===== src/rtl/alu_exec_unit.sv =====
// Execute-stage ALU. It decodes and evaluates RV32I/RV64I base ALU ops in a
// single cycle. M-extension ops run on an iterative radix-2 multiply/divide
// engine that stalls the pipeline through in_ready while it is busy.
module alu_exec_unit #(
    parameter int unsigned XLEN   = 32,
    parameter bit          MDU_EN = 1'b1
) (
    input  logic            clk,
    input  logic            rst_n,
    input  logic            in_valid,
    output logic            in_ready,
    input  logic [1:0]      alu_op,
    input  logic [2:0]      funct3,
    input  logic [6:0]      funct7,
    input  logic [XLEN-1:0] op_a,
    input  logic [XLEN-1:0] op_b,
    input  logic            flush,
    output logic            out_valid,
    output logic [XLEN-1:0] out_result,
    output logic            out_zero,
    output logic            illegal,
    output logic            busy
);

    localparam int unsigned ShW  = $clog2(XLEN);
    localparam int unsigned CntW = $clog2(XLEN);
    localparam logic [XLEN-1:0] MinNeg  = {1'b1, {(XLEN-1){1'b0}}};
    localparam logic [XLEN-1:0] AllOnes = {XLEN{1'b1}};
    localparam logic [CntW-1:0] CntLast = CntW'(XLEN - 1);

    typedef enum logic [1:0] {StIdle, StMul, StDiv, StDone} state_e;

    state_e              state_q, state_d;
    logic [CntW-1:0]     cnt_q, cnt_d;
    // Multiply: {partial product high, multiplier/product low}.
    // Divide:   {partial remainder, dividend/quotient}.
    logic [2*XLEN-1:0]   acc_q, acc_d;
    logic [XLEN-1:0]     mcand_q, mcand_d;
    logic [2:0]          f3_q, f3_d;
    logic                neg_q, neg_d;
    logic                rneg_q, rneg_d;
    logic                special_q, special_d;
    logic                valid_q, valid_d;
    logic [XLEN-1:0]     res_q, res_d;
    logic                ill_q, ill_d;

    logic                accept;
    logic [ShW-1:0]      shamt;
    logic [XLEN-1:0]     add_res, sub_res, sll_res, srl_res, sra_res, slt_res, sltu_res;
    logic [XLEN-1:0]     base_res;
    logic                dec_illegal, dec_md;

    logic                a_signed, b_signed, a_neg, b_neg;
    logic [XLEN-1:0]     a_mag, b_mag;
    logic                div_zero, div_ovf;

    logic [XLEN:0]       mul_sum;
    logic [2*XLEN-1:0]   mul_step;
    logic [XLEN:0]       div_shift, div_diff;
    logic [2*XLEN-1:0]   div_step;

    logic [2*XLEN-1:0]   prod_fix;
    logic [XLEN-1:0]     quo_fix, rem_fix, md_res;

    assign busy     = (state_q != StIdle);
    assign in_ready = !busy && !flush;
    assign accept   = in_valid && in_ready;

    // Base-op datapath: every candidate result computed in parallel.
    always_comb begin
        shamt    = op_b[ShW-1:0];
        add_res  = op_a + op_b;
        sub_res  = op_a - op_b;
        sll_res  = op_a << shamt;
        srl_res  = op_a >> shamt;
        sra_res  = $signed(op_a) >>> shamt;
        slt_res  = {{(XLEN-1){1'b0}}, ($signed(op_a) < $signed(op_b))};
        sltu_res = {{(XLEN-1){1'b0}}, (op_a < op_b)};
    end

    // Decode alu_op/funct3/funct7 into a base result, an M-op request or illegal.
    always_comb begin
        dec_illegal = 1'b0;
        dec_md      = 1'b0;
        base_res    = '0;
        unique case (alu_op)
            2'b00: base_res = add_res;
            2'b01: base_res = sub_res;
            2'b10: begin
                if (funct7 == 7'b000_0000) begin
                    case (funct3)
                        3'b000: base_res = add_res;
                        3'b001: base_res = sll_res;
                        3'b010: base_res = slt_res;
                        3'b011: base_res = sltu_res;
                        3'b100: base_res = op_a ^ op_b;
                        3'b101: base_res = srl_res;
                        3'b110: base_res = op_a | op_b;
                        3'b111: base_res = op_a & op_b;
                    endcase
                end else if (funct7 == 7'b010_0000 && funct3 == 3'b000) begin
                    base_res = sub_res;
                end else if (funct7 == 7'b010_0000 && funct3 == 3'b101) begin
                    base_res = sra_res;
                end else if (funct7 == 7'b000_0001 && MDU_EN) begin
                    dec_md = 1'b1;
                end else begin
                    dec_illegal = 1'b1;
                end
            end
            2'b11: begin
                case (funct3)
                    3'b000: base_res = add_res;
                    3'b001: begin
                        if (funct7[5]) dec_illegal = 1'b1;
                        else           base_res    = sll_res;
                    end
                    3'b010: base_res = slt_res;
                    3'b011: base_res = sltu_res;
                    3'b100: base_res = op_a ^ op_b;
                    3'b101: base_res = funct7[5] ? sra_res : srl_res;
                    3'b110: base_res = op_a | op_b;
                    3'b111: base_res = op_a & op_b;
                endcase
            end
        endcase
    end

    // M-op operand setup: signedness per funct3, magnitudes and early-out detection.
    always_comb begin
        if (funct3[2]) begin
            a_signed = !funct3[0];
            b_signed = !funct3[0];
        end else begin
            // MUL/MULH signed x signed, MULHSU signed x unsigned, MULHU unsigned.
            a_signed = (funct3[1:0] != 2'b11);
            b_signed = !funct3[1];
        end
        a_neg    = a_signed && op_a[XLEN-1];
        b_neg    = b_signed && op_b[XLEN-1];
        a_mag    = a_neg ? -op_a : op_a;
        b_mag    = b_neg ? -op_b : op_b;
        div_zero = funct3[2] && (op_b == '0);
        div_ovf  = funct3[2] && !funct3[0] && (op_a == MinNeg) && (op_b == AllOnes);
    end

    // One iteration of shift-add multiply and restoring divide.
    always_comb begin
        mul_sum   = {1'b0, acc_q[2*XLEN-1:XLEN]}
                  + (acc_q[0] ? {1'b0, mcand_q} : {(XLEN+1){1'b0}});
        mul_step  = {mul_sum, acc_q[XLEN-1:1]};
        div_shift = {acc_q[2*XLEN-1:XLEN], acc_q[XLEN-1]};
        div_diff  = div_shift - {1'b0, mcand_q};
        if (!div_diff[XLEN]) begin
            div_step = {div_diff[XLEN-1:0], acc_q[XLEN-2:0], 1'b1};
        end else begin
            div_step = {div_shift[XLEN-1:0], acc_q[XLEN-2:0], 1'b0};
        end
    end

    // Sign correction and half/quotient/remainder selection for the DONE cycle.
    always_comb begin
        prod_fix = neg_q  ? -acc_q : acc_q;
        quo_fix  = neg_q  ? -acc_q[XLEN-1:0] : acc_q[XLEN-1:0];
        rem_fix  = rneg_q ? -acc_q[2*XLEN-1:XLEN] : acc_q[2*XLEN-1:XLEN];
        if (f3_q[2]) begin
            md_res = f3_q[1] ? rem_fix : quo_fix;
        end else if (f3_q[1:0] == 2'b00) begin
            md_res = prod_fix[XLEN-1:0];
        end else begin
            md_res = prod_fix[2*XLEN-1:XLEN];
        end
    end

    // Next-state logic for the FSM, the engine registers and the result registers.
    always_comb begin
        state_d   = state_q;
        cnt_d     = cnt_q;
        acc_d     = acc_q;
        mcand_d   = mcand_q;
        f3_d      = f3_q;
        neg_d     = neg_q;
        rneg_d    = rneg_q;
        special_d = special_q;
        valid_d   = 1'b0;
        res_d     = res_q;
        ill_d     = ill_q;

        unique case (state_q)
            StIdle: begin
                if (accept && dec_md) begin
                    state_d   = funct3[2] ? StDiv : StMul;
                    cnt_d     = '0;
                    f3_d      = funct3;
                    ill_d     = 1'b0;
                    special_d = div_zero || div_ovf;
                    if (!funct3[2]) begin
                        acc_d   = {{XLEN{1'b0}}, b_mag};
                        mcand_d = a_mag;
                        neg_d   = a_neg ^ b_neg;
                        rneg_d  = 1'b0;
                    end else if (div_zero) begin
                        acc_d  = {op_a, AllOnes};
                        neg_d  = 1'b0;
                        rneg_d = 1'b0;
                    end else if (div_ovf) begin
                        acc_d  = {{XLEN{1'b0}}, MinNeg};
                        neg_d  = 1'b0;
                        rneg_d = 1'b0;
                    end else begin
                        acc_d   = {{XLEN{1'b0}}, a_mag};
                        mcand_d = b_mag;
                        neg_d   = a_neg ^ b_neg;
                        rneg_d  = a_neg;
                    end
                end else if (accept) begin
                    valid_d = 1'b1;
                    ill_d   = dec_illegal;
                    res_d   = dec_illegal ? '0 : base_res;
                end
            end
            StMul: begin
                acc_d = mul_step;
                cnt_d = cnt_q + CntW'(1);
                if (cnt_q == CntLast) state_d = StDone;
            end
            StDiv: begin
                if (special_q) begin
                    state_d = StDone;
                end else begin
                    acc_d = div_step;
                    cnt_d = cnt_q + CntW'(1);
                    if (cnt_q == CntLast) state_d = StDone;
                end
            end
            StDone: begin
                state_d = StIdle;
                cnt_d   = '0;
                res_d   = md_res;
            end
            default: state_d = StIdle;
        endcase

        // Flush drops whatever is in flight, including a result due this cycle.
        if (flush) begin
            state_d = StIdle;
            cnt_d   = '0;
            valid_d = 1'b0;
            res_d   = res_q;
        end
    end

    // State and datapath registers.
    always_ff @(posedge clk or negedge rst_n) begin
        if (!rst_n) begin
            state_q   <= StIdle;
            cnt_q     <= '0;
            acc_q     <= '0;
            mcand_q   <= '0;
            f3_q      <= '0;
            neg_q     <= 1'b0;
            rneg_q    <= 1'b0;
            special_q <= 1'b0;
            valid_q   <= 1'b0;
            res_q     <= '0;
            ill_q     <= 1'b0;
        end else begin
            state_q   <= state_d;
            cnt_q     <= cnt_d;
            acc_q     <= acc_d;
            mcand_q   <= mcand_d;
            f3_q      <= f3_d;
            neg_q     <= neg_d;
            rneg_q    <= rneg_d;
            special_q <= special_d;
            valid_q   <= valid_d;
            res_q     <= res_d;
            ill_q     <= ill_d;
        end
    end

    // Outputs: base results come from res_q, M results are formed in DONE.
    always_comb begin
        out_valid  = (valid_q || (state_q == StDone)) && !flush;
        out_result = (state_q == StDone) ? md_res : res_q;
        out_zero   = (out_result == '0);
        illegal    = ill_q;
    end

endmodule


===== config.mk =====
export PLATFORM = asap7
export DESIGN_NAME = alu_exec_unit
export DESIGN_NICKNAME = d
export VERILOG_FILES = /design/src/rtl/alu_exec_unit.sv
export SDC_FILE = /design/constraint.sdc
export NUM_CORES = 2
export LEC_CHECK = 0
export ABC_AREA = 1
export ABC_CLOCK_PERIOD_IN_PS = 680
export BUFFER_PORTS_ARGS = -buffer_cell BUFx2_ASAP7_75t_R
export CAP_MARGIN = 20
export CELL_PAD_IN_SITES_DETAIL_PLACEMENT = 1
export CELL_PAD_IN_SITES_GLOBAL_PLACEMENT = 2
export CORE_ASPECT_RATIO = 1.1
export CORE_MARGIN = 1
export CORE_UTILIZATION = 41
export CORNER = TC
export CTS_CLUSTER_DIAMETER = 50
export DETAILED_ROUTE_END_ITERATION = 12
export GPL_TIMING_DRIVEN = 0
export PLACE_DENSITY = 0.85
export SLEW_MARGIN = 20
export SYNTH_ARGS = -nofsm -noshare
export SYNTH_HDL_FRONTEND = slang
export SYNTH_SLANG_ARGS = --single-unit

===== constraint.sdc =====
# times in ps, capacitances in fF
create_clock -name clk -period 680 [get_ports clk]
set_input_delay 68 -clock clk [delete_from_list [all_inputs] [get_ports clk]]
set_output_delay 68 -clock clk [all_outputs]
set_load 2 [all_outputs]

==> impl_metrics.json <==
{
  "yosys_warnings": 1,
  "clk_path_buf_depth": 2,
  "maxCapViolCount": 0,
  "rsz0062_at_grt": "no",
  "wl_m3_um": 11000,
  "cts_sinks": 143,
  "synth_top_cells_by_area": "DFFASRHQNx1 11%, AO21x1 11%, AOI21x1 9.6%, NAND2x1 8.6%, OAI21x1 8.5%",
  "cts_tree": "built",
  "m2_length_um": 6990,
  "dr_wl_m4_um": 2410,
  "die-height_um": 38.6,
  "fp.coreArea_mm2": 0.00121,
  "start_util": 0.412,
  "cts.clk_slew.worst_paths_ps": 14,
  "cts_made_buffers": 17,
  "ant_nets": 0,
  "synth_top_area_share": 0.109,
  "cp.arrival_ps": 590,
  "drt_iter0_markers": 901,
  "grt_start_max_net_pins": 59,
  "insertion_delay_ps": 85,
  "die-area_mm2": 0.00136,
  "htree_levels": 4,
  "wl_per_cell_um": 4.11,
  "diodes": 0,
  "grt_usage": 0.189,
  "grt_pass1_vias": 41100,
  "clock-root-buffer": "BUFx8",
  "final.min_clock_period_ps": 658,
  "grt_pass1_wl_um": 29400,
  "crit_path_end_kind": "output pin",
  "crit_type": "reg -> out",
  "finalSetupTns_ps": 0,
  "powerDensity_mw_per_mm2": 4440,
  "setup_ws_ps": 22.3,
  "synthToLayoutAreaGrowth_pct": 6.10,
  "yosys.cell_count.top_type": "AO21x1",
  "hpwl_um": 18700,
  "placementRows": 135,
  "slew_violations": 0,
  "gp_congestion": 0.723,
  "cp.required_ps": 612,
  "pre_cts_ws_ps": 73.0,
  "worst_slew_pin_slew_ps": 138,
  "drive_gt1_frac": 0.264,
  "n_fill_cell": 8740,
  "vias": 47300,
  "async_flop_share": 1.00,
  "dr.pass1.iters": 6,
  "leakage_nw": 416,
  "final_net_count": 5064,
  "die_w_um": 35.2,
  "fmax_ghz": 1.52,
  "detail_route.wirelength_um": 21900,
  "syn-cell-area_um2": 498,
  "cts_resized": 0,
  "io_buffers": 70,
  "synth_cells": 4739,
  "skew_ps": 9.05,
  "ys_types": 51,
  "synth_top_area_cell": "DFFASRHQNx1",
  "setup_viol": 0,
  "slew_headroom": 0.567,
  "drc": 0,
  "ir_drop_mv": 2.44,
  "finalHoldViolations": 0,
  "hold_path_class": "in -> async",
  "drt-vias-per-instance": 8.88,
  "cp_max_fo": 5,
  "min_period_over_period": 0.967,
  "overflow": 0,
  "avgSynthCellArea_um2": 0.105,
  "outcome": "finished, final reports clean",
  "seq_area_frac_synth": 0.109,
  "synth.top_cells.by_count": "607 x AO21x1, 518 x INVx1, 489 x NAND2x1, 472 x NOR2x1, 438 x AND2x2",
  "ys_ff_latch": 143,
  "synth-main-ff-cell": "DFFASRHQNx1",
  "ioPinCount": 117,
  "startpoint_type": "register"
}
-- path summary, 6_finish.rpt --
check | startpoint | slack (ps) | cells past startpoint | end
worst max-delay path | acc_q[2] | 22 | 17 | out_zero
worst min-delay path | rst_n | 20 | 3 | acc_q[44]
min in group clk | op_a[5] | 20 | 3 | acc_q[37]
max in group asynchronous | rst_n | 500 | 5 | res_q[4]
worst min register to register | cnt_q[4] | 56 | 1 | cnt_q[4]
worst max register to register | acc_q[0] | 94 | 17 | acc_q[48]
-- layout make-up --
type / count / area, um^2 / area share
inverter: 531 / 23.6 / 0.0447
clock inverter: 10 / 1.33 / 0.00251
timing repair buffer: 79 / 7.00 / 0.0132
multi-input combinational: 3786 / 398 / 0.753
tie: 143 / 6.25 / 0.0118
sequential: 143 / 54.2 / 0.103
buffer: 278 / 22.0 / 0.0417
tap: 338 / 9.86 / 0.0186
clock buffer: 21 / 5.99 / 0.0113
-- timing repair --
item | in CTS | in global routing
setup endpoints to repair | 0 | 1
endpoints found under the hold margin | 31 | 0
hold buffers | 1 | 0
setup buffers | 0 | 5
-- through the flow --
step	util	instance area [um^2]	std cells	total power [mW]	hold slack [ps]
after floorplan	-	504	4881	1.68	46.8
after global placement	0.430	519	5289	1.99	56.0
after detailed placement	0.431	521	5292	2.00	56.8
after CTS	0.437	528	5324	2.33	9.06
after global routing	0.437	529	5329	2.40	14.4
final	0.437	529	5329	2.35	20.4
-- report_power, final --
| part | internal (mW) | switching, mW |
|---|---|---|
| Clock | 0.193 | 0.128 |
| Combinational | 0.649 | 1.04 |
| Sequential | 0.286 | 0.0513 |
| Total | 1.13 | 1.22 |
-- cell usage in the layout, fill, tap and decap left out, types with 15 or more instances in the layout --
| cell | count |
|---|---|
| AND2x2 | 438 |
| AND3x1 | 154 |
| AO21x1 | 607 |
| AO221x1 | 40 |
| AO22x1 | 15 |
| AO32x1 | 15 |
| AOI21x1 | 410 |
| AOI221x1 | 47 |
| AOI22x1 | 52 |
| BUFx16f | 16 |
| BUFx2 | 303 |
| BUFx3 | 29 |
| DFFASRHQNx1 | 143 |
| INVx1 | 518 |
| NAND2x1 | 489 |
| NAND3x1 | 73 |
| NOR2x1 | 472 |
| NOR3x1 | 21 |
| OA21x2 | 166 |
| OAI21x1 | 361 |
| OR2x2 | 17 |
| OR3x1 | 61 |
| TIEHIx1 | 143 |
| XNOR2x2 | 61 |
| XOR2x2 | 183 |
-- cell families after synthesis --
group	synth area share
xor gates and xnor gates	0.0789
AOI/OAI and AO/OA	0.385
adders and majority gates	0.00337
and+or+nand+nor	0.333
other	0.0000878
buffers and inverters	0.0917
DFF	0.109
-- flip-flops by register name (all words and copies together) (netlist names) --
name,flops
illegal,1
valid_q,1
state_q,2
res_q,32
cnt_q,5
acc_q,64
neg_q,1
rneg_q,1
f3_q,3
special_q,1
mcand_q,32
-- per-layer routing --
| layer | global-route usage | up-vias | share of wire |
|---|---|---|---|
| M6 | 0.000366 | 12 | 0.00027 |
| M1 | - | 16200 | - |
| M5 | 0.0807 | 16 | 0.067 |
| M4 | 0.0438 | 562 | 0.11 |
| M3 | 0.405 | 3644 | 0.50 |
| M7 | 0.00432 | - | 0.0027 |
| M2 | 0.384 | 26900 | 0.32 |
-- critical path, cell delays in order (launching register included) --
cell	delay, ps
DFFASRHQNx1	86
NAND2x1	42
NOR2x2	27
NAND2x1	22
NOR3x1	29
NAND2x2	35
NAND2x2	24
INVx1	27
OAI21x1	16
NAND2x1	30
AOI21x1	22
NAND2x1	19
NOR2x1	21
NAND2x1	19
NOR3x1	18
NAND3x1	20
NOR3x1	14
BUFx2	25
Power figures use the tool's default switching activity.
